Note: the PDK is modified. The flow below ran on ASAP7 with modified .lib files, in which the cells' delays, pin capacitances and power were randomly rescaled. The results are therefore not those of the original ASAP7. The other PDK files (.lef, .gds, wire RC) are unchanged.

## config.mk

```make
export PLATFORM = asap7
export DESIGN_NAME = control_unit
export DESIGN_NICKNAME = d
export VERILOG_FILES = /design/src/rtl/control_unit.sv
export SDC_FILE = /design/constraint.sdc
export NUM_CORES = 1
export LEC_CHECK = 0
export BUFFER_PORTS_ARGS = -buffer_cell BUFx2_ASAP7_75t_R
export CAP_MARGIN = 5
export CORE_MARGIN = 3
export CORE_UTILIZATION = 44
export CORNER = TC
export CTS_CLUSTER_SIZE = 20
export DETAILED_ROUTE_END_ITERATION = 12
export HOLD_SLACK_MARGIN = 6.0
export PLACE_DENSITY_LB_ADDON = 0.15
export REMOVE_ABC_BUFFERS = 1
export SYNTH_ARGS = -nofsm -noshare
export SYNTH_HDL_FRONTEND = slang
export SYNTH_SLANG_ARGS = --single-unit
export TC_NLDM_LIB_FILES = /design/modified/asap7sc7p5t_AO_RVT_TT_nldm_211120.lib /design/modified/asap7sc7p5t_INVBUF_RVT_TT_nldm_220122.lib /design/modified/asap7sc7p5t_OA_RVT_TT_nldm_211120.lib /design/modified/asap7sc7p5t_SIMPLE_RVT_TT_nldm_211120.lib /design/modified/asap7sc7p5t_SEQ_RVT_TT_nldm_220123.lib
```

## constraint.sdc

```tcl
# times in ps, capacitances in fF
create_clock -name clk -period 190 [get_ports clk]
set_input_delay 9.5 -clock clk [delete_from_list [all_inputs] [get_ports clk]]
set_output_delay 9.5 -clock clk [all_outputs]
set_load 1 [all_outputs]
```

## src/rtl/control_unit.sv

```systemverilog
// control_unit: Moore sequencer for a single-bus CPU datapath.
// Steps T0..T7 plus RESET and HALT; every output decodes from the registered
// state, the opcode latched at the end of T2, the memory wait counter and the
// branch-taken flag. MEM_WAIT (1..7) sets how long each memory read is held.
// Optional feature: define CU_MULDIV_EN to enable the mul/div sequences;
// without it those opcodes behave as nop and HIin/LOin/ZHighIn stay low.
module control_unit #(
  parameter int unsigned MEM_WAIT = 1
) (
  input  logic        clk,
  input  logic        clr,
  input  logic [31:0] IR,
  input  logic        CON,
  output logic        PCout,
  output logic        ZLowout,
  output logic        ZHighout,
  output logic        MDRout,
  output logic        HIout,
  output logic        LOout,
  output logic        Cout,
  output logic        InPortout,
  output logic        R_out,
  output logic        BAout,
  output logic        PCin,
  output logic        IRin,
  output logic        Yin,
  output logic        MARin,
  output logic        MDRin,
  output logic        ZLowIn,
  output logic        ZHighIn,
  output logic        HIin,
  output logic        LOin,
  output logic        R_in,
  output logic        CONin,
  output logic        OutPortIn,
  output logic        Read,
  output logic        ramWE,
  output logic        IncPC,
  output logic        Gra,
  output logic        Grb,
  output logic        Grc,
  output logic        run,
  output logic [4:0]  operation
);

  localparam logic [2:0] WAIT_LOAD = 3'(MEM_WAIT - 1);

  localparam logic [4:0] OP_LD   = 5'b00000;
  localparam logic [4:0] OP_LDI  = 5'b00001;
  localparam logic [4:0] OP_ST   = 5'b00010;
  localparam logic [4:0] OP_ADD  = 5'b00011;
  localparam logic [4:0] OP_AND  = 5'b01010;
  localparam logic [4:0] OP_OR   = 5'b01011;
  localparam logic [4:0] OP_ADDI = 5'b01100;
  localparam logic [4:0] OP_ANDI = 5'b01101;
  localparam logic [4:0] OP_ORI  = 5'b01110;
`ifdef CU_MULDIV_EN
  localparam logic [4:0] OP_DIV  = 5'b01111;
  localparam logic [4:0] OP_MUL  = 5'b10000;
`endif
  localparam logic [4:0] OP_NEG  = 5'b10001;
  localparam logic [4:0] OP_NOT  = 5'b10010;
  localparam logic [4:0] OP_BR   = 5'b10011;
  localparam logic [4:0] OP_JR   = 5'b10100;
  localparam logic [4:0] OP_IN   = 5'b10110;
  localparam logic [4:0] OP_OUT  = 5'b10111;
  localparam logic [4:0] OP_MFHI = 5'b11000;
  localparam logic [4:0] OP_MFLO = 5'b11001;
  localparam logic [4:0] OP_HALT = 5'b11011;

  typedef enum logic [3:0] {
    S_RESET, S_T0, S_T1, S_T2, S_T3, S_T4, S_T5, S_T6, S_T7, S_HALT
  } state_t;

  state_t     r_state;
  state_t     w_next;
  logic [4:0] r_op;
  logic [2:0] r_wait;
  logic       r_taken;

  logic       w_alu_reg;
  logic       w_alu_imm;
  logic       w_ldi;
  logic       w_ld;
  logic       w_st;
  logic       w_addr;
  logic       w_muldiv;
  logic       w_unary;
  logic       w_br;
  logic [4:0] w_imm_op;
  logic       w_unused_ir;

  // Only the opcode field of IR is ever decoded.
  assign w_unused_ir = ^IR[26:0];

  // Instruction class flags from the latched opcode.
  always_comb begin
    w_alu_reg = (r_op >= OP_ADD) && (r_op <= OP_OR);
    w_alu_imm = (r_op == OP_ADDI) || (r_op == OP_ANDI) || (r_op == OP_ORI);
    w_ldi     = (r_op == OP_LDI);
    w_ld      = (r_op == OP_LD);
    w_st      = (r_op == OP_ST);
    w_addr    = w_ldi || w_ld || w_st;
`ifdef CU_MULDIV_EN
    w_muldiv  = (r_op == OP_MUL) || (r_op == OP_DIV);
`else
    w_muldiv  = 1'b0;
`endif
    w_unary   = (r_op == OP_NEG) || (r_op == OP_NOT);
    w_br      = (r_op == OP_BR);
    w_imm_op  = '0;
    case (r_op)
      OP_ADDI: w_imm_op = OP_ADD;
      OP_ANDI: w_imm_op = OP_AND;
      OP_ORI:  w_imm_op = OP_OR;
      default: w_imm_op = '0;
    endcase
  end

  // State register, opcode latch, memory wait counter and branch-taken flag.
  always_ff @(posedge clk) begin
    if (clr) begin
      r_state <= S_RESET;
      r_op    <= '0;
      r_wait  <= '0;
      r_taken <= 1'b0;
    end else begin
      r_state <= w_next;
      if (r_state == S_T2) r_op <= IR[31:27];
      if ((r_state == S_T0) || ((r_state == S_T5) && w_ld))
        r_wait <= WAIT_LOAD;
      else if ((r_wait != '0) && ((r_state == S_T1) || (r_state == S_T6)))
        r_wait <= r_wait - 3'd1;
      if ((r_state == S_T5) && w_br) r_taken <= CON;
    end
  end

  // Next-state sequencing; read states stay until the wait counter reaches 0.
  always_comb begin
    w_next = r_state;
    case (r_state)
      S_RESET: w_next = S_T0;
      S_T0:    w_next = S_T1;
      S_T1:    w_next = (r_wait == '0) ? S_T2 : S_T1;
      S_T2:    w_next = S_T3;
      S_T3: begin
        if (r_op == OP_HALT)
          w_next = S_HALT;
        else if (w_alu_reg || w_alu_imm || w_addr || w_muldiv || w_unary || w_br)
          w_next = S_T4;
        else
          w_next = S_T0;
      end
      S_T4:    w_next = w_unary ? S_T0 : S_T5;
      S_T5:    w_next = (w_ld || w_st || w_muldiv || w_br) ? S_T6 : S_T0;
      S_T6: begin
        if (w_ld && (r_wait != '0))
          w_next = S_T6;
        else if (w_ld || w_st)
          w_next = S_T7;
        else
          w_next = S_T0;
      end
      S_T7:    w_next = S_T0;
      S_HALT:  w_next = S_HALT;
      default: w_next = S_RESET;
    endcase
  end

  // Moore output decode per step and instruction class.
  always_comb begin
    PCout = 1'b0; ZLowout = 1'b0; ZHighout = 1'b0; MDRout = 1'b0;
    HIout = 1'b0; LOout = 1'b0; Cout = 1'b0; InPortout = 1'b0;
    R_out = 1'b0; BAout = 1'b0;
    PCin = 1'b0; IRin = 1'b0; Yin = 1'b0; MARin = 1'b0; MDRin = 1'b0;
    ZLowIn = 1'b0; ZHighIn = 1'b0; HIin = 1'b0; LOin = 1'b0; R_in = 1'b0;
    CONin = 1'b0; OutPortIn = 1'b0;
    Read = 1'b0; ramWE = 1'b0; IncPC = 1'b0; Gra = 1'b0; Grb = 1'b0; Grc = 1'b0;
    run = (r_state != S_HALT);
    operation = '0;
    case (r_state)
      S_T0: begin PCout = 1'b1; MARin = 1'b1; IncPC = 1'b1; end
      S_T1: begin Read = 1'b1; MDRin = 1'b1; end
      S_T2: begin MDRout = 1'b1; IRin = 1'b1; end
      S_T3: begin
        if (w_alu_reg || w_alu_imm) begin
          Grb = 1'b1; R_out = 1'b1; Yin = 1'b1;
        end else if (w_addr) begin
          Grb = 1'b1; BAout = 1'b1; Yin = 1'b1;
        end else if (w_muldiv) begin
          Gra = 1'b1; R_out = 1'b1; Yin = 1'b1;
        end else if (w_unary) begin
          Grb = 1'b1; R_out = 1'b1; ZLowIn = 1'b1; operation = r_op;
        end else if (w_br) begin
          Gra = 1'b1; R_out = 1'b1; CONin = 1'b1;
        end else begin
          case (r_op)
            OP_JR:   begin Gra = 1'b1; R_out = 1'b1; PCin = 1'b1; end
            OP_IN:   begin InPortout = 1'b1; Gra = 1'b1; R_in = 1'b1; end
            OP_OUT:  begin Gra = 1'b1; R_out = 1'b1; OutPortIn = 1'b1; end
            OP_MFHI: begin HIout = 1'b1; Gra = 1'b1; R_in = 1'b1; end
            OP_MFLO: begin LOout = 1'b1; Gra = 1'b1; R_in = 1'b1; end
            default: ;
          endcase
        end
      end
      S_T4: begin
        if (w_alu_reg) begin
          Grc = 1'b1; R_out = 1'b1; ZLowIn = 1'b1; operation = r_op;
        end else if (w_alu_imm) begin
          Cout = 1'b1; ZLowIn = 1'b1; operation = w_imm_op;
        end else if (w_addr) begin
          Cout = 1'b1; ZLowIn = 1'b1; operation = OP_ADD;
        end else if (w_muldiv) begin
          Grb = 1'b1; R_out = 1'b1; ZLowIn = 1'b1; ZHighIn = 1'b1; operation = r_op;
        end else if (w_unary) begin
          ZLowout = 1'b1; Gra = 1'b1; R_in = 1'b1;
        end else if (w_br) begin
          PCout = 1'b1; Yin = 1'b1;
        end
      end
      S_T5: begin
        if (w_alu_reg || w_alu_imm || w_ldi) begin
          ZLowout = 1'b1; Gra = 1'b1; R_in = 1'b1;
        end else if (w_ld || w_st) begin
          ZLowout = 1'b1; MARin = 1'b1;
        end else if (w_muldiv) begin
          ZLowout = 1'b1; LOin = 1'b1;
        end else if (w_br) begin
          Cout = 1'b1; ZLowIn = 1'b1; operation = OP_ADD;
        end
      end
      S_T6: begin
        if (w_ld) begin
          Read = 1'b1; MDRin = 1'b1;
        end else if (w_st) begin
          Gra = 1'b1; R_out = 1'b1; MDRin = 1'b1;
        end else if (w_muldiv) begin
          ZHighout = 1'b1; HIin = 1'b1;
        end else if (w_br && r_taken) begin
          ZLowout = 1'b1; PCin = 1'b1;
        end
      end
      S_T7: begin
        if (w_ld) begin
          MDRout = 1'b1; Gra = 1'b1; R_in = 1'b1;
        end else if (w_st) begin
          ramWE = 1'b1;
        end
      end
      default: ;
    endcase
  end

endmodule

```

## asap7_excerpts/config.mk

```make
# Some lines of asap7/config.mk
# The design's config.mk overrides what is set with ?=.
export DONT_USE_CELLS          = *x1p*_ASAP7* *xp*_ASAP7*
export DONT_USE_CELLS          += SDF* ICG*
export IO_PLACER_H             ?= M4
export IO_PLACER_V             ?= M5
export PLACE_DENSITY ?= 0.60
export MIN_ROUTING_LAYER       ?= M2
export MIN_CLK_ROUTING_LAYER   ?= M4
export MAX_ROUTING_LAYER       ?= M7
```

## asap7_excerpts/tech.lef

```lef
# Some lines of asap7/lef/asap7_tech_1x_201209.lef
LAYER M2
  TYPE ROUTING ;
  DIRECTION HORIZONTAL ;
  WIDTH 0.018 ;
  PITCH 0.045 0.036 ;
END M2
LAYER M3
  TYPE ROUTING ;
  DIRECTION VERTICAL ;
  PITCH 0.036 ;
  WIDTH 0.018 ;
END M3
LAYER M4
  TYPE ROUTING ;
  DIRECTION HORIZONTAL ;
  PITCH 0.048 ;
  WIDTH 0.024 ;
END M4
LAYER M5
  TYPE ROUTING ;
  DIRECTION VERTICAL ;
  PITCH 0.048 ;
  WIDTH 0.024 ;
END M5
LAYER M6
  TYPE ROUTING ;
  DIRECTION HORIZONTAL ;
  PITCH 0.064 ;
  WIDTH 0.032 ;
END M6
LAYER M7
  TYPE ROUTING ;
  DIRECTION VERTICAL ;
  PITCH 0.064 ;
  WIDTH 0.032 ;
  TYPE ROUTING ;
  DIRECTION VERTICAL ;
END M7
# Some lines of asap7/lef/asap7sc7p5t_28_R_1x_220121a.lef
SITE asap7sc7p5t
  CLASS CORE ;
  SIZE 0.054 BY 0.270 ;
END asap7sc7p5t
```

## asap7_excerpts/setRC.tcl

```tcl
# Some lines of asap7/setRC.tcl
# kohm/um and fF/um, for estimates until the routed wires are extracted.
set_layer_rc -layer M2 -resistance 4.62311E-02 -capacitance 1.84542E-01
set_layer_rc -layer M3 -resistance 3.63251E-02 -capacitance 1.53955E-01
set_layer_rc -layer M4 -resistance 2.03083E-02 -capacitance 1.89434E-01
set_layer_rc -layer M5 -resistance 1.93005E-02 -capacitance 1.71593E-01
set_layer_rc -layer M6 -resistance 1.18619E-02 -capacitance 1.76146E-01
set_layer_rc -layer M7 -resistance 1.25311E-02 -capacitance 1.47030E-01
set_wire_rc -signal -resistance 3.23151E-02 -capacitance 1.73323E-01
set_wire_rc -clock -resistance 5.13971E-02 -capacitance 1.44549E-01
```

## asap7_excerpts/modified/cells.lib

```liberty
/* modified .lib: these are not the original PDK's values */
/* An excerpt, not the whole library; the values are the modified ones that the flow read. It holds,
   for a selection of cell families, the type with the most total area after synthesis of the first
   run. Some cells of the worst setup path after synthesis of the first run are included. Delay
   tables are given for some arcs of that path, cut to the rows and columns near its slews and
   loads. Further tables are examples, with their first few index points only. All files have the
   units and conditions of the first. Other cells, attributes and tables are omitted. */
/* /design/modified/asap7sc7p5t_AO_RVT_TT_nldm_211120.lib (modified) */
library (asap7sc7p5t_AO_RVT_TT_nldm_211120) {
  delay_model : table_lookup;
  capacitive_load_unit (1,ff);
  leakage_power_unit : "1pW";
  time_unit : "1ps";
  voltage_unit : "1V";
  input_threshold_pct_fall : 50;
  input_threshold_pct_rise : 50;
  nom_voltage : 0.7;
  output_threshold_pct_fall : 50;
  output_threshold_pct_rise : 50;
  slew_lower_threshold_pct_fall : 10;
  slew_lower_threshold_pct_rise : 10;
  slew_upper_threshold_pct_fall : 90;
  slew_upper_threshold_pct_rise : 90;
  lu_table_template (delay_template_7x7_x1) {
    variable_1 : input_net_transition;
    variable_2 : total_output_net_capacitance;
  }
  power_lut_template (power_template_7x7_x1) {
    variable_1 : input_transition_time;
    variable_2 : total_output_net_capacitance;
  }
  cell (AO21x1_ASAP7_75t_R) {
    area : 0.08748;
    leakage_power () {
      value : 106.773;
    }
    pin (Y) {
      direction : output;
      function : "(A1 * A2) + (B)";
      timing () {
        related_pin : "A1";
        timing_sense : positive_unate;
        timing_type : combinational;
        cell_rise (delay_template_7x7_x1) {
          index_1 ("5, 10");
          index_2 ("0.72, 1.44");
          values ( \
            "12.6214, 15.0986", \
            "13.46, 15.9361" \
          );
        }
      }
      internal_power () {
        related_pin : "B";
        when : "(!A1 * !A2)";
        rise_power (power_template_7x7_x1) {
          index_1 ("5, 10, 20");
          index_2 ("0.72, 1.44, 2.88");
          values ( \
            "0.116233, 0.120895, 0.124712", \
            "0.111449, 0.115848, 0.119805", \
            "0.106761, 0.110469, 0.115462" \
          );
        }
      }
    }
    pin (A1) {
      direction : input;
      capacitance : 0.500422;
      rise_capacitance : 0.500422;
      fall_capacitance : 0.492731;
    }
    pin (A2) {
      direction : input;
      capacitance : 0.513018;
      rise_capacitance : 0.513018;
      fall_capacitance : 0.512649;
    }
    pin (B) {
      direction : input;
      capacitance : 0.513663;
      rise_capacitance : 0.508059;
      fall_capacitance : 0.513663;
    }
  }
}
/* /design/modified/asap7sc7p5t_INVBUF_RVT_TT_nldm_220122.lib (modified) */
library (asap7sc7p5t_INVBUF_RVT_TT_nldm_211120) {
  lu_table_template (delay_template_7x7_x1) {
    variable_1 : input_net_transition;
    variable_2 : total_output_net_capacitance;
  }
  cell (BUFx2_ASAP7_75t_R) {
    area : 0.0729;
    leakage_power () {
      value : 115.962;
    }
    pin (Y) {
      direction : output;
      function : "A";
      timing () {
        related_pin : "A";
        timing_sense : positive_unate;
        timing_type : combinational;
        cell_rise (delay_template_7x7_x1) {
          index_1 ("5, 10, 20");
          index_2 ("1.44, 2.88");
          values ( \
            "9.42651, 11.2721", \
            "10.416, 12.2228", \
            "12.2142, 14.0333" \
          );
        }
      }
    }
    pin (A) {
      direction : input;
      capacitance : 0.657163;
      rise_capacitance : 0.657163;
      fall_capacitance : 0.657103;
    }
  }
  cell (INVx1_ASAP7_75t_R) {
    area : 0.04374;
    leakage_power () {
      value : 86.4584;
    }
    pin (Y) {
      direction : output;
      function : "!A";
    }
    pin (A) {
      direction : input;
      capacitance : 0.551736;
      rise_capacitance : 0.551736;
      fall_capacitance : 0.551486;
    }
  }
  cell (INVx2_ASAP7_75t_R) {
    area : 0.05832;
    pin (Y) {
      direction : output;
      function : "!A";
      timing () {
        related_pin : "A";
        timing_sense : negative_unate;
        timing_type : combinational;
        cell_rise (delay_template_7x7_x1) {
          index_1 ("20, 40, 80");
          index_2 ("2.88, 5.76, 11.52");
          values ( \
            "11.2626, 15.7932, 24.4058", \
            "15.2635, 21.1365, 30.0962", \
            "20.7044, 28.9562, 40.9404" \
          );
        }
      }
    }
    pin (A) {
      direction : input;
      capacitance : 1.0616;
      rise_capacitance : 1.0616;
      fall_capacitance : 1.06053;
    }
  }
}
/* /design/modified/asap7sc7p5t_OA_RVT_TT_nldm_211120.lib (modified) */
library (asap7sc7p5t_OA_RVT_TT_nldm_211120) {
  lu_table_template (delay_template_7x7_x1) {
    variable_1 : input_net_transition;
    variable_2 : total_output_net_capacitance;
  }
  cell (OA21x2_ASAP7_75t_R) {
    area : 0.10206;
    leakage_power () {
      value : 195.604;
    }
    pin (Y) {
      direction : output;
      function : "(A1 * B) + (A2 * B)";
      timing () {
        related_pin : "A1";
        timing_sense : positive_unate;
        timing_type : combinational;
        cell_rise (delay_template_7x7_x1) {
          index_1 ("5, 10");
          index_2 ("1.44, 2.88");
          values ( \
            "15.9865, 18.7817", \
            "17.1392, 19.9324" \
          );
        }
      }
    }
    pin (A1) {
      direction : input;
      capacitance : 0.698902;
      rise_capacitance : 0.689403;
      fall_capacitance : 0.698902;
    }
    pin (A2) {
      direction : input;
      capacitance : 0.736963;
      rise_capacitance : 0.735744;
      fall_capacitance : 0.736963;
    }
    pin (B) {
      direction : input;
      capacitance : 0.721544;
      rise_capacitance : 0.721544;
      fall_capacitance : 0.71204;
    }
  }
}
/* /design/modified/asap7sc7p5t_SIMPLE_RVT_TT_nldm_211120.lib (modified) */
library (asap7sc7p5t_SIMPLE_RVT_TT_nldm_211120) {
  lu_table_template (delay_template_7x7_x1) {
    variable_1 : input_net_transition;
    variable_2 : total_output_net_capacitance;
  }
  power_lut_template (power_template_7x7_x1) {
    variable_1 : input_transition_time;
    variable_2 : total_output_net_capacitance;
  }
  cell (AND3x1_ASAP7_75t_R) {
    area : 0.08748;
    leakage_power () {
      value : 101.768;
    }
    pin (Y) {
      direction : output;
      function : "(A * B * C)";
      internal_power () {
        related_pin : "C";
        rise_power (power_template_7x7_x1) {
          index_1 ("5, 10");
          index_2 ("0.72, 1.44");
          values ( \
            "0.0980728, 0.102351", \
            "0.0948478, 0.0989298" \
          );
        }
      }
    }
    pin (A) {
      direction : input;
      capacitance : 0.560267;
      rise_capacitance : 0.559647;
      fall_capacitance : 0.560267;
    }
    pin (B) {
      direction : input;
      capacitance : 0.525364;
      rise_capacitance : 0.525364;
      fall_capacitance : 0.514046;
    }
    pin (C) {
      direction : input;
      capacitance : 0.524675;
      rise_capacitance : 0.524675;
      fall_capacitance : 0.512313;
    }
  }
  cell (AND4x2_ASAP7_75t_R) {
    area : 0.11664;
    pin (Y) {
      direction : output;
      function : "(A * B * C * D)";
      timing () {
        related_pin : "B";
        timing_sense : positive_unate;
        timing_type : combinational;
        cell_rise (delay_template_7x7_x1) {
          index_1 ("10, 20, 40");
          index_2 ("1.44, 2.88, 5.76");
          values ( \
            "35.0026, 39.681, 47.3029", \
            "37.1847, 41.8774, 49.4747", \
            "41.9147, 46.5953, 54.1277" \
          );
        }
      }
    }
    pin (A) {
      direction : input;
      capacitance : 0.564397;
      rise_capacitance : 0.563477;
      fall_capacitance : 0.564397;
    }
    pin (B) {
      direction : input;
      capacitance : 0.523597;
      rise_capacitance : 0.523597;
      fall_capacitance : 0.513211;
    }
    pin (C) {
      direction : input;
      capacitance : 0.521249;
      rise_capacitance : 0.521249;
      fall_capacitance : 0.509612;
    }
    pin (D) {
      direction : input;
      capacitance : 0.537525;
      rise_capacitance : 0.537525;
      fall_capacitance : 0.525472;
    }
  }
  cell (AND5x2_ASAP7_75t_R) {
    area : 0.2916;
    pin (Y) {
      direction : output;
      function : "(A * B * C * D * E)";
      timing () {
        related_pin : "E";
        timing_sense : positive_unate;
        timing_type : combinational;
        cell_rise (delay_template_7x7_x1) {
          index_1 ("10, 20, 40, 80");
          index_2 ("5.76, 11.52, 23.04");
          values ( \
            "50.3089, 63.3024, 86.8219", \
            "52.1817, 65.1761, 88.702", \
            "55.1754, 68.1619, 91.684", \
            "59.5429, 72.6657, 96.3063" \
          );
        }
      }
    }
    pin (A) {
      direction : input;
      capacitance : 0.947544;
      rise_capacitance : 0.941982;
      fall_capacitance : 0.947544;
    }
    pin (B) {
      direction : input;
      capacitance : 0.901522;
      rise_capacitance : 0.901522;
      fall_capacitance : 0.869089;
    }
    pin (C) {
      direction : input;
      capacitance : 0.928927;
      rise_capacitance : 0.928927;
      fall_capacitance : 0.895869;
    }
    pin (D) {
      direction : input;
      capacitance : 0.900237;
      rise_capacitance : 0.900237;
      fall_capacitance : 0.861346;
    }
    pin (E) {
      direction : input;
      capacitance : 0.888187;
      rise_capacitance : 0.888187;
      fall_capacitance : 0.850818;
    }
  }
  cell (NAND2x1_ASAP7_75t_R) {
    area : 0.08748;
    leakage_power () {
      value : 99.4467;
    }
    pin (Y) {
      direction : output;
      function : "(!A) + (!B)";
      timing () {
        related_pin : "A";
        timing_sense : negative_unate;
        timing_type : combinational;
        cell_rise (delay_template_7x7_x1) {
          index_1 ("5, 10");
          index_2 ("0.72, 1.44");
          values ( \
            "5.39609, 6.93748", \
            "6.2881, 7.88008" \
          );
        }
      }
    }
    pin (A) {
      direction : input;
      capacitance : 1.24763;
      rise_capacitance : 1.24763;
      fall_capacitance : 1.202;
    }
    pin (B) {
      direction : input;
      capacitance : 1.24782;
      rise_capacitance : 1.24594;
      fall_capacitance : 1.24782;
    }
  }
  cell (NOR2x1_ASAP7_75t_R) {
    area : 0.08748;
    leakage_power () {
      value : 95.1928;
    }
    pin (Y) {
      direction : output;
      function : "(!A * !B)";
      timing () {
        related_pin : "A";
        timing_sense : negative_unate;
        timing_type : combinational;
        cell_rise (delay_template_7x7_x1) {
          index_1 ("5, 10");
          index_2 ("0.72, 1.44, 2.88");
          values ( \
            "5.31779, 6.92535, 10.0923", \
            "6.17932, 7.79957, 10.9829" \
          );
        }
      }
    }
    pin (A) {
      direction : input;
      capacitance : 1.29175;
      rise_capacitance : 1.24323;
      fall_capacitance : 1.29175;
    }
    pin (B) {
      direction : input;
      capacitance : 1.31216;
      rise_capacitance : 1.31216;
      fall_capacitance : 1.30898;
    }
  }
  cell (OR2x2_ASAP7_75t_R) {
    area : 0.08748;
    leakage_power () {
      value : 138.171;
    }
    pin (Y) {
      direction : output;
      function : "(A) + (B)";
    }
    pin (A) {
      direction : input;
      capacitance : 0.450978;
      rise_capacitance : 0.440958;
      fall_capacitance : 0.450978;
    }
    pin (B) {
      direction : input;
      capacitance : 0.46348;
      rise_capacitance : 0.46348;
      fall_capacitance : 0.462408;
    }
  }
  cell (OR4x2_ASAP7_75t_R) {
    area : 0.11664;
    pin (Y) {
      direction : output;
      function : "(A) + (B) + (C) + (D)";
      timing () {
        related_pin : "C";
        timing_sense : positive_unate;
        timing_type : combinational;
        cell_rise (delay_template_7x7_x1) {
          index_1 ("10, 20");
          index_2 ("1.44, 2.88");
          values ( \
            "11.2594, 13.2918", \
            "13.4059, 15.4195" \
          );
        }
      }
    }
    pin (A) {
      direction : input;
      capacitance : 0.528884;
      rise_capacitance : 0.528884;
      fall_capacitance : 0.527981;
    }
    pin (B) {
      direction : input;
      capacitance : 0.490904;
      rise_capacitance : 0.480474;
      fall_capacitance : 0.490904;
    }
    pin (C) {
      direction : input;
      capacitance : 0.488008;
      rise_capacitance : 0.477881;
      fall_capacitance : 0.488008;
    }
    pin (D) {
      direction : input;
      capacitance : 0.503507;
      rise_capacitance : 0.492557;
      fall_capacitance : 0.503507;
    }
  }
  cell (TIELOx1_ASAP7_75t_R) {
    area : 0.04374;
    leakage_power () {
      value : 1.37414;
    }
    pin (L) {
      direction : output;
      function : "0";
    }
  }
  cell (XNOR2x2_ASAP7_75t_R) {
    area : 0.16038;
    leakage_power () {
      value : 324.056;
    }
    pin (Y) {
      direction : output;
      function : "(A * B) + (!A * !B)";
      timing () {
        related_pin : "A";
        timing_sense : positive_unate;
        timing_type : combinational;
        when : "B";
        cell_rise (delay_template_7x7_x1) {
          index_1 ("5, 10, 20");
          index_2 ("1.44, 2.88");
          values ( \
            "13.8533, 16.1913", \
            "14.5838, 16.9214", \
            "16.006, 18.3359" \
          );
        }
      }
    }
    pin (A) {
      direction : input;
      capacitance : 0.87539;
      rise_capacitance : 0.871554;
      fall_capacitance : 0.87539;
    }
    pin (B) {
      direction : input;
      capacitance : 0.846313;
      rise_capacitance : 0.846313;
      fall_capacitance : 0.752193;
    }
  }
}
/* /design/modified/asap7sc7p5t_SEQ_RVT_TT_nldm_220123.lib (modified) */
library (asap7sc7p5t_SEQ_RVT_TT_nldm_220123) {
  lu_table_template (delay_template_7x7) {
    variable_1 : input_net_transition;
    variable_2 : total_output_net_capacitance;
  }
  power_lut_template (passive_power_template_7x1) {
    variable_1 : input_transition_time;
  }
  cell (DFFHQNx1_ASAP7_75t_R) {
    area : 0.2916;
    leakage_power () {
      value : 245.819;
    }
    pin (QN) {
      direction : output;
      function : "IQN";
      timing () {
        related_pin : "CLK";
        timing_sense : non_unate;
        timing_type : rising_edge;
        cell_fall (delay_template_7x7) {
          index_1 ("5, 10");
          index_2 ("2.88, 5.76");
          values ( \
            "50.6926, 61.3792", \
            "52.1875, 62.8744" \
          );
        }
      }
    }
    pin (CLK) {
      direction : input;
      capacitance : 0.427262;
      rise_capacitance : 0.42702;
      fall_capacitance : 0.427262;
      internal_power () {
        when : "(!D * !QN)";
        fall_power (passive_power_template_7x1) {
          index_1 ("5, 10, 20");
          values ( \
            "0.883709, 0.878424, 0.869339" \
          );
        }
      }
    }
    pin (D) {
      direction : input;
      capacitance : 0.50294;
      rise_capacitance : 0.50294;
      fall_capacitance : 0.500135;
    }
    ff (IQN,IQNN) {
      clocked_on : "CLK";
      next_state : "!D";
    }
  }
}
```

The following results are with the modified .lib, not the original.
== After elaboration in Yosys (flattened, before gate mapping) ==
Cells that the tools add are included.

* Output and inout bits: 34
* Flip-flop bits (word level): 13
* Bits of input ports: 35
* Word-level logic and storage cells: 176

* Order comparisons: 2
* Equality and inequality tests: 24
* Add/sub/neg operators: 1
* Reductions and logical operators: 29
* Mux-type cells: 116

{| class="wikitable"
|+ Operator list
! kind !! count
|-
| two-way mux 1 bit || 85
|-
| == test 5 bit, second input constant || 9
|-
| one-hot mux 4 bit (9 select lines) || 1
|-
| two-way mux 5 bit || 5
|-
| == test 4 x 3 -> 1 bit, second input constant || 4
|-
| one-hot mux 1 bit (2 select lines) || 8
|-
| == test 5 x 4 -> 1 bit, second input constant || 3
|-
| one-hot mux 5 bit (3 select lines) || 1
|-
| logical OR 1 bit || 14
|-
| two-way mux 4 bit || 3
|-
| one-hot mux 4 bit (3 select lines) || 1
|-
| two-way mux 3 bit || 3
|-
| one-hot mux 1 bit (3 select lines) || 3
|-
| == test 4 x 2 -> 1 bit, second input constant || 2
|-
| == test 4 bit, second input constant || 2
|-
| two-way mux 2 bit || 4
|-
| logical AND 1 bit || 6
|-
| OR reduction 2 bit || 3
|-
| == test 5 x 1 -> 1 bit, second input constant || 1
|-
| == test 5 x 2 -> 1 bit, second input constant || 1
|-
| >= comparator 5 x 2 -> 1 bit, second input constant || 1
|-
| less-or-equal comparator 5 x 4 -> 1 bit, second input constant || 1
|-
| logical NOT 5 bit || 1
|-
| one-hot mux 1 bit (5 select lines) || 1
|-
| other kinds (9) || 9
|}

== Longest topological paths before layout ==
Gate-level depths: netlist of the first run.

* Depth in word-level cells: 10
* Gate-level depth with buffers: 7

== Worst setup path after synthesis of the first run ==
Ideal clock, no wire load.

* Path type: register to output
* Start point: register r_op[4]
* End point: output port Gra
* Cell stages (with the launch flop): 5
* Data arrival time: 174.3 ps
* Path buffers: 0
* Required time: 180.5 ps
* Setup slack: 6.2 ps
* Cells stage by stage: DFFHQNx1 INVx2 AND4x2 AND5x2 OR4x2

* Word-level cells in the longest chain between the ends: 8

{| class="wikitable"
|+ RTL lines
! element !! RTL line !! RTL
|-
| from (decl) || 77 || <nowiki>logic [4:0] r_op;</nowiki>
|-
| from (signal assigned) || 129 || <nowiki>if (r_state == S_T2) r_op <= IR[31:27];</nowiki>
|-
| == test 5 bit || 197 || <nowiki>case (r_op)</nowiki>
|-
| OR reduction 5 bit (no line) || - ||
|-
| two-way mux 1 bit || 197 ||
|-
| two-way mux 1 bit || 194 || <nowiki>end else if (w_br) begin</nowiki>
|-
| two-way mux 1 bit || 192 || <nowiki>end else if (w_unary) begin</nowiki>
|-
| two-way mux 1 bit || 188 || <nowiki>end else if (w_addr) begin</nowiki>
|-
| two-way mux 1 bit || 186 || <nowiki>if (w_alu_reg || w_alu_imm) begin</nowiki>
|-
| one-hot mux 1 bit (5 select lines) (*) || 181 || <nowiki>case (r_state)</nowiki>
|-
| to (decl) || 39 || <nowiki>output logic Gra,</nowiki>
|}

Every way passes the cells marked *; elsewhere a longest branch is shown, timed or not.

== Final worst setup path of the first run ==
* Start point: register r_state[0]
* End point: output port Gra

* Word-level cells in the longest chain between the ends: 2

{| class="wikitable"
|+ RTL lines
! element !! RTL line !! RTL
|-
| from (decl) || 75 || <nowiki>state_t r_state;</nowiki>
|-
| from (signal assigned) || 128 || <nowiki>r_state <= w_next;</nowiki>
|-
| == test 4 bit / == test 4 x 3 -> 1 bit (equally long branches) || 181 ||
|-
| one-hot mux 1 bit (5 select lines) (*) || 181 ||
|}

Marked as above.

== Use of the excerpt's cells after synthesis of the first run ==
{| class="wikitable"
|+ Cells by type
! cell !! count !! area of all instances (um^2)
|-
| DFFHQNx1 || 13 || 3.791
|-
| AND3x1 || 20 || 1.750
|-
| AO21x1 || 13 || 1.137
|-
| BUFx2 || 14 || 1.021
|-
| OA21x2 || 10 || 1.021
|-
| OR2x2 || 8 || 0.700
|-
| NAND2x1 || 6 || 0.525
|-
| XNOR2x2 || 3 || 0.481
|-
| INVx1 || 10 || 0.437
|-
| NOR2x1 || 5 || 0.437
|-
| AND5x2 || 1 || 0.292
|-
| INVx2 || 4 || 0.233
|-
| AND4x2 || 1 || 0.117
|-
| OR4x2 || 1 || 0.117
|-
| TIELOx1 || 1 || 0.044
|-
| types not in the excerpt (21) || 63 || 7.246
|-
| total || 173 || 19.348
|}

== Worst setup path after synthesis of the first run, arc by arc ==
Ideal clock, no wire load.

* Path type: register to output
* Launch clock arrival: 0.0 ps

{| class="wikitable"
|+ Arc by arc
! cell !! timing arc !! edge in and out !! input transition (ps) !! load (fF) !! cell delay (ps) !! arrival at the output (ps)
|-
| DFFHQNx1 || CLK to QN || rise to fall || 0.0 || 4.71 || 56.0 || 56.0
|-
| INVx2 || A to Y || fall to rise || 40.0 || 5.31 || 20.2 || 76.2
|-
| AND4x2 || B to Y || rise to rise || 24.0 || 2.52 || 41.7 || 117.9
|-
| AND5x2 || E to Y || rise to rise || 21.8 || 1.96 || 43.9 || 161.7
|-
| OR4x2 || C to Y || rise to rise || 19.1 || 1.00 || 12.6 || 174.3
|}

* Data arrival time: 174.3 ps
* Required time: 180.5 ps
* Setup slack: 6.2 ps

The following results are with the modified .lib, not the original.
==> metrics.txt, run 1 <==
outcome=finished with violations; failing checks=setup timing; sequential cell area fraction in the yosys report=19.59%; Worst path max stage delay=48 ps; Cell Pwr Density=19030 nW/um^2; first-pass GRT wire length=921 um; Tot Pwr=516.2 uW; CTS tree=done; TNS Setup=-173.3 ps; Final min period=206.0 ps; M4 wire len=103 um; num rows=23; total CTS buffers=3; DR top layer=M5; final worst slack=-16.02 ps; vias in the first global route=1773; max-cap violations=0; top-area cell type share of the netlist area=19.59%; type of the worst min-delay path=in2reg; Setup CP Type=reg2out; M2 Wirelength=182 um; Worst setup SP type=register; Hold WS=13.35 ps; Total GRT Usage=4.400%; #FFs+latches synth=13; hpwl dp=470.3 um; M3 WL=294 um; total die area=about 160 sq um; routed len/inst=2.073 um; via count=2001; Synth area leaders=DFFHQNx1 20%, AND3x1 9.0%, AO21x1 5.9%; core area=just over 40 sq um; gate count of the mapped netlist=173; crit end category=output port; Fmax=around 4900 MHz; placed insts=265; crit path max-delay cell type=DFFHQNx1; initial drt markers=53; overall die width=12.63 um; global placement routability congestion=0.4968; share of post-route cells with drive strength above 1=61.16%; Finished Layout Cells=288; CP Cell Sequence=AND2x4 > AND4x2 > BUFx3 > AO33x2 > OR4x2 > BUFx3; die height=12.63 um; clk_skew=1.388 ps; Least-Margin Pin Slew=42.73 ps; Worst EP required=181 ps; Clk Latency, worst-skew pair=23 ps; Synth cell types=36; Synth area leader=DFFHQNx1; n_diodes=0; crit-path max FO=6; H-tree Lvls=1; Cell Area, Placed=24.33 sq um; clk root buf=BUFx2; crit-path most repeated cell=BUFx3; Slew headroom=~87%; Vias/cell=6.948; Mapped Avg Cell Area=0.1118 sq um; area grow syn2layout=40.24%; router iterations before antenna repair=2; WL final=597 um; clock tree buffer depth=2; Final Slew Violations=0; Final Setup Violations=17; Synth warnings=1; antenna viol nets, final=0; Clock Sink Count=13; Clock transition at path regs=14 ps; Lkg Pwr=31.19 nW; buffers added on ports=37; RSZ-0062 raised after global routing=true; cell area after synthesis=19.35 sq um; fin area=27.13 sq um; Final Hold Viols=0; Peak supply drop=5.122 mV; final core occ=66.32%; Final period util=108.4%; initial core utilization=47.29%; worst path arrival time=197 ps; num ports=just under 70; Layout Nets=278; DRC violations left=0; setup slack at placement=0.7597 ps; grt total ovfl=0; pin count of the biggest net entering global routing=18
-- per-layer routing --
layer,vias up,global-route usage (%)
M7,-,0
M3,170,8.912
M2,1044,8.481
M6,0,0
M5,0,0.8724
M1,760,-
M4,27,3.064
-- path summary, 6_finish.rpt --
check             start  slack (ps)  cells after the start   endpoint
max          r_state[0]         -16                      6        Gra
min                 clr          13                      4  r_wait[0]
max reg2reg  r_state[0]           9                      6  r_wait[1]
min reg2reg   r_wait[2]          61                      2  r_wait[2]
-- cells by family after synthesis --
logic type,after synthesis,share of synthesized area [%]
AO/OA/AOI/OAI,46,26.90
other,1,0.2261
AND/OR/NAND/NOR,75,37.91
XOR/XNOR,5,4.220
buffers and inverters,33,11.15
flip-flops,13,19.59
-- layout by cell type, fill, tap and decap left out, types with 2 or more instances in the layout --
master	Yosys	routed
NAND3x1	2	2
AND5x2	1	2
INVx1	10	10
XNOR2x2	3	3
TIELOx1	1	4
AND2x2	11	10
OR2x2	8	8
AO33x2	3	3
OR3x1	4	4
OAI21x1	2	2
OA211x2	8	8
OA21x2	10	10
AND4x2	1	3
AO32x1	5	5
AND2x4	2	3
BUFx6f	0	4
DFFHQNx1	13	13
AND3x4	0	2
AND3x1	20	18
AND4x1	9	7
AO21x1	13	13
AND5x1	3	2
BUFx2	14	27
NAND2x1	6	6
NOR2x1	5	5
INVx2	4	3
BUFx3	4	53
-- registers in the layout, summed over array words and instances, names as in the netlist --
name,cells
r_taken,1
r_op,5
r_state,4
r_wait,3
-- critical path, delay by kind of cell (launching register included) --
family / cells / cell delay [ps]
and+or+nand+nor: 3 / 72
DFF: 1 / 48
AOI/OAI and AO/OA: 1 / 29
buffers and inverters: 2 / 23
-- synthesized netlist by cell type (all sizes together) --
cell type   n
OR3         5
TIELO       1
AO33        3
AO32        5
OR4         1
AO22        1
NOR2        5
XNOR2       4
AOI211      1
DFFHQN     13
INV        14
OR2         8
AND2       13
AND5        4
BUF        19
OA211       8
AO31        1
NAND2       6
AO222       1
AO221       1
OAI21       2
AO21       13
OA21       10
AND3       21
XOR2        1
NAND3       2
AND4       10
-- final cells by class --
cell class | instances | area, sq um
timing repair buffer | 81 | 6.969
tie | 4 | 0.1750
sequential | 13 | 3.791
clock inverter | 1 | 0.04374
clock buffer | 3 | 0.2187
fill | 223 | 13.78
inverter | 14 | 0.7290
multi-input combinational | 126 | 13.87
tap | 46 | 1.341
-- timing repair --
item	CTS	global route
setup buffers	15	1
endpoints found under the setup margin	22	23
cloned	1	0
pin swaps	16	11
endpoints found under the hold margin	2	0
hold buffers	2	0
gates resized for setup	19	11
-- report_power, final --
| part | leakage, nW | total (mW) | internal (mW) | switching (mW) |
|---|---|---|---|---|
| Clock | 0.217 | 0.0492 | 0.0210 | 0.0282 |
| Sequential | 3.08 | 0.153 | 0.148 | 0.00522 |
| Combinational | 27.9 | 0.314 | 0.181 | 0.133 |
| Total | 31.2 | 0.516 | 0.350 | 0.166 |
(Power assumes the default switching activity.)
==> inputs of run 2 (changes only) <==
Settings changed: CORE_MARGIN 3 to default, HOLD_SLACK_MARGIN 6.0 to default.
The following results are with the modified .lib, not the original.
==> run 2 against run 1 <==
The flow still finishes with violations (setup timing); critical path type unchanged; clock-buffer cell count did not move; flip-flop and latch count unchanged; power decreased by 0.37%.
==> metrics.txt, run 2 (same netlist as run 1, synthesis figures left out) <==
area grow syn2layout=42.42%; H-tree Lvls=1 (unchanged); grt total ovfl=0 (unchanged); biggest regs=r_op: 5 flops, r_state: 4 flops, r_wait: 3 flops; Clock Sink Count=13 (unchanged); core area=42.69 sq um (+4.3%); clock tree buffer depth=2 (unchanged); final worst slack=-20.03 ps (-4.005 ps); Final Setup Violations=19 (+2); Lkg Pwr=32.08 nW (+2.9%); clk_skew=2.659 ps (+1.271 ps); routed len/inst=1.780 um (-14%); antenna viol nets, final=0 (unchanged); Fmax=4761 MHz (-1.9%); total CTS buffers=3 (unchanged); Worst EP required=181 ps (about the same); M4 wire len=59 um (-43%); fin area=27.56 sq um (+1.6%); n_diodes=0 (unchanged); setup slack, reg-to-reg=6 ps (-4 ps); Worst setup SP type=register; Slew headroom=88.60% (+2.0 points); max-cap violations=0 (unchanged); clk root buf=BUFx2; Clock transition at path regs=16 ps (+2 ps); worst path arrival time=201 ps (+4 ps); share of post-route cells with drive strength above 1=61.32% (+0.16 points); first-pass GRT wire length=830 um (-9.9%); CTS tree=done; vias in the first global route=1774 (+0.056%); die height=8.631 um (-32%); Final Hold Viols=0 (unchanged); initial drt markers=73 (+38%); router iterations before antenna repair=3 (+1); most frequent cells in the layout=48 x BUFx3, 30 x BUFx2, 19 x AND3x1, 13 x AO21x1, 13 x DFFHQNx1; Peak supply drop=3.288 mV (-36%); leading cell type in the layout, fill and taps excluded=BUFx3; global placement routability congestion=0.5155 (+3.8%); Cell Pwr Density=18670 nW/um^2 (-1.9%); M2 Wirelength=189 um (+3.8%); DR top layer=M5; failing checks=setup timing; num rows=24 (+4.3%); buffers added on ports=37 (unchanged); crit end category=output port; Cell Area, Placed=24.54 sq um (+0.84%); Largest Register=r_op; DRC violations left=0 (unchanged); Setup CP Type=reg2out; total die area=74.49 sq um (-53%); Final min period=210.0 ps (+4.005 ps); Final Slew Violations=0 (unchanged); Final period util=110.5% (+2.1 points); WL final=518 um (-13%); M3 WL=254 um (-14%); Layout Nets=279 (+0.36%); type of the worst min-delay path=in2reg; Tot Pwr=514.3 uW (-0.37%); num ports=69 (unchanged); pin count of the biggest net entering global routing=18 (unchanged); initial core utilization=45.32% (-2.0 points); max reg flops=5 (unchanged); hpwl dp=384.8 um (-18%); Total GRT Usage=8.364% (+4.0 points); via count=1960 (-2.0%); Least-Margin Pin Slew=36.48 ps (-6.241 ps); Vias/cell=6.735 (-3.1%); Clk Latency, worst-skew pair=24 ps (about the same); RSZ-0062 raised after global routing=true; overall die width=8.631 um (-32%); crit-path max FO=6 (unchanged); CTS hold repair buffers=0 (-2); outcome=finished with violations
run 2: per-stage QoR:
stage	utilization [%]	setup WS, ps	hold WS [ps]	setup TNS [ps]	cells
3_5_place_dp	57.48	7.573	30.26	0	268
2_1_floorplan	-	-31.38	18.99	-255.8	157
5_1_grt	64.55	-22.04	4.323	-270.4	291
4_1_cts	63.25	-16.64	3.433	-170.8	287
6_report	64.55	-20.03	2.035	-201.6	291
3_3_place_gp	57.48	8.575	29.31	0	268
run 2: metal layers:
metal	up-vias	track usage, %
M6	0	0
M3	150	16.95
M4	26	2.885
M7	-	0
M1	761	-
M2	1023	18.66
M5	0	1.824
run 2: report_power, final:
group | switching, mW | leakage (nW) | internal (mW)
combinational | 0.133 | 28.8 | 0.180
clock | 0.0278 | 0.217 | 0.0210
sequential | 0.00469 | 3.08 | 0.148
total | 0.165 | 32.1 | 0.349
run 2: final timing paths:
kind | from | end | depth (start not counted)
worst max-delay path | r_state[0] | Gra | 6
worst min-delay path | clr | r_wait[0] | 3
worst max register to register | r_state[1] | r_taken | 8
worst min register to register | r_wait[2] | r_wait[2] | 2
run 2: final cells by class:
cell class	count	area (sq um)
inverter	14	0.7290
fill	240	15.13
multi-input combinational	126	14.01
tie	4	0.1750
timing repair buffer	82	7.188
clock buffer	3	0.2187
tap	48	1.400
sequential	13	3.791
clock inverter	1	0.04374
run 2: critical path, cell delays in order (launching register included):
cell	delay [ps]
DFFHQNx1	49
AND2x4	26
AND4x2	21
BUFx3	13
AO33x2	31
OR4x2	25
BUFx3	10
run 2: repair_timing:
action                                  CTS  global route
pin swaps                                18             6
setup buffers                            15             4
resized for setup                        23             5
cloned                                    1             0
endpoints found under the hold margin     0             0
endpoints found under the setup margin   21            20
==> inputs of run 3 (changes only) <==
Settings changed: CORE_UTILIZATION 44 to 49, HOLD_SLACK_MARGIN from default to 5.0.
Clock period 190 ps to 220 ps, I/O delays scaled along.
The following results are with the modified .lib, not the original.
==> run 3 against run 2 <==
Critical path type unchanged; power is 25% lower; hold slack improved by 4.0 ps; sequential power shrank 13%; global-route usage increased by 0.24 points; clock power down 14%; register-to-register slack better by 25 ps; via count down 7.9%; the run now ends clean; largest cell class unchanged; die area is 7.9% lower; critical path depth is 1 higher; clock skew fell by 0.81 ps; combinational power decreased by 33%; critical endpoint unchanged; final area fell by 14%.
==> metrics.txt, run 3 (same netlist as run 1, synthesis figures left out) <==
Cell Pwr Density=16200 nW/um^2 (-13%); HP Start=clr; CTS tree=done; Final Hold Viols=0 (unchanged); antenna viol nets, final=0 (unchanged); Worst EP required=209 ps (+28 ps); global placement routability congestion=0.5004 (-2.9%); Clock Sink Count=13 (unchanged); Tot Pwr=384.4 uW (-25%); area grow syn2layout=22.68%; crit-path max FO=7 (+1); share of post-route cells with drive strength above 1=52.80% (-8.5 points); Vias/cell=7.000 (+3.9%); worst path arrival time=204 ps (+4 ps); total CTS buffers=3 (unchanged); num rows=22 (-8.3%); vias in the first global route=1692 (-4.6%); Switch Pwr=128.0 uW (-22%); critical path's top delay family=flip-flops; placed insts=252 (-6.0%); Peak supply drop=3.779 mV (+15%); worst r2r src=r_op[2]; Sw Ratio=33.31% (+1.2 points); Least-Margin Pin Slew=49.63 ps (+13.15 ps); crit path max-delay cell type=DFFHQNx1; CTS hold repair buffers=0 (unchanged); type of the worst min-delay path=in2reg; Final period util=97.80%; CP bufs+invs=3 (+1); router iterations before antenna repair=4 (+1); Reg power frac=34.6% (+4.9 points); crit-path most repeated cell=BUFx3; Clk Latency, worst-skew pair=23 ps (about the same); biggest regs=r_op: 5 flops, r_state: 4 flops, r_wait: 3 flops; Clk pwr share=10.9% (+1.4 points); leading cell type in the layout, fill and taps excluded=BUFx2; hold depth=3 (unchanged); first-pass GRT wire length=754 um (-9.2%); total die area=68.61 sq um (-7.9%); clk_skew=1.854 ps (-0.8053 ps); via count=1806 (-7.9%); Slew headroom=84.49% (-4.1 points); WL final=463 um (-11%); Fmax=4648 MHz; routed len/inst=1.795 um (+0.81%); Worst setup SP type=register; buffers added on ports=37 (unchanged); crit end category=output port; H-tree Lvls=1 (unchanged); RSZ-0062 raised after global routing=false; Worst path max stage delay=49 ps (about the same); max-cap violations=0 (unchanged); Cell Int Power=256.4 uW (-27%); max reg flops=5 (unchanged); hpwl dp=359.9 um (-6.5%); FF-to-FF End=r_state[1]; Finished Layout Cells=258 (-11%); Total GRT Usage=8.601% (+0.24 points); n_diodes=0 (unchanged); clock tree buffer depth=2 (unchanged); grt total ovfl=0 (unchanged); Largest Register=r_op; CP Cell Sequence=BUFx3 > BUFx3 > OR2x2 > OA21x2 > AO32x1 > OR4x2 > BUFx2; initial drt markers=69 (-5.5%); most frequent cells in the layout=40 x BUFx2, 20 x AND3x1, 16 x BUFx3, 13 x AO21x1, 13 x DFFHQNx1; setup slack, reg-to-reg=30 ps (+25 ps); outcome=finished, final reports clean; final core occ=64.35% (-0.20 points); Final min period=215.2 ps; pin count of the biggest net entering global routing=18 (unchanged); Lkg Pwr=25.28 nW (-21%); DRC violations left=0 (unchanged); hold endpoint=r_wait[0]; num ports=69 (unchanged); Setup CP Type=reg2out; Layout Nets=250 (-10%); clk root buf=BUFx2; Clock transition at path regs=14 ps (-2 ps); Final Slew Violations=0 (unchanged); combinational power share=54.5% (-6.3 points); die height=8.283 um (-4.0%); path depth of the worst reg2reg path=5 (-3); Final Setup Violations=0 (-19); overall die width=8.283 um (-4.0%); initial core utilization=52.45% (+7.1 points); core area=36.89 sq um (-14%)
-- run 3: cell count changes in the layout (fill, tap and decap cells not counted), moves of 2 or more --
cell | before | now
AND4x2 | 4 | 1
BUFx6f | 7 | 0
BUFx3 | 48 | 16
BUFx2 | 30 | 40
AND5x1 | 1 | 3
AND5x2 | 3 | 1
AND4x1 | 6 | 9
-- run 3: worst max-delay path by stage --
stage | cells past startpoint | endpoint | slack (ps) | start
finish | 7 | Gra | 5 | r_op[3]
global route | 6 | operation[0] | 1 | r_state[0]
CTS | 5 | PCin | 1 | r_op[2]
detailed placement | 5 | PCin | 18 | r_op[3]
global placement | 5 | PCin | 18 | r_op[3]
floorplan | 4 | Gra | -3 | r_state[0]
-- run 3: stage by stage --
step           area, sq um  TNS, ps  hold WS [ps]  setup WS (ps)
2_1_floorplan        17.99   -5.323         20.49         -2.877
3_3_place_gp         23.20        0         31.29          17.55
3_5_place_dp         23.20        0         31.92          17.76
4_1_cts              23.55        0         5.991          1.041
5_1_grt              23.74        0         5.369          1.078
6_report             23.74        0         6.015          4.841
-- run 3: repair_timing --
item,4_1_cts,5_1_grt
endpoints found under the hold margin,0,0
setup buffers,1,1
resized for setup,0,1
endpoints found under the setup margin,5,2
-- run 3: layer usage --
metal	track usage [%]	share of wire (%)	routed length, um	vias up
M7	0	0	0	-
M6	0	0	0	0
M5	2.236	3.2	15	0
M4	3.778	13	59	26
M3	16.90	49	225	139
M2	18.86	35	163	938
M1	-	-	-	703
-- run 3: final cells by class --
type | instances | area (sq um)
Clock buffer | 3 | 0.2187
Sequential cell | 13 | 3.791
Inverter | 14 | 0.6707
Timing Repair Buffer | 53 | 4.097
Fill cell | 210 | 13.15
Tap cell | 44 | 1.283
Clock inverter | 1 | 0.04374
Tie cell | 4 | 0.1750
Multi-Input combinational cell | 126 | 13.46
-- run 3: power by group through the flow --
stage	Clock (mW)	Combinational [mW]	Sequential (mW)
after floorplan	0	0.134	0.153
after global placement	0	0.202	0.137
after detailed placement	0	0.204	0.137
after CTS	0.0423	0.207	0.133
after global routing	0.0453	0.218	0.133
final	0.0419	0.209	0.133
-- run 3: worst register-to-register path: stages (launching register included) --
cell and delay (ps):
DFFHQNx1 53, BUFx3 13, AND5x1 51, AND2x2 26
AO222x2 21, OA21x2 16
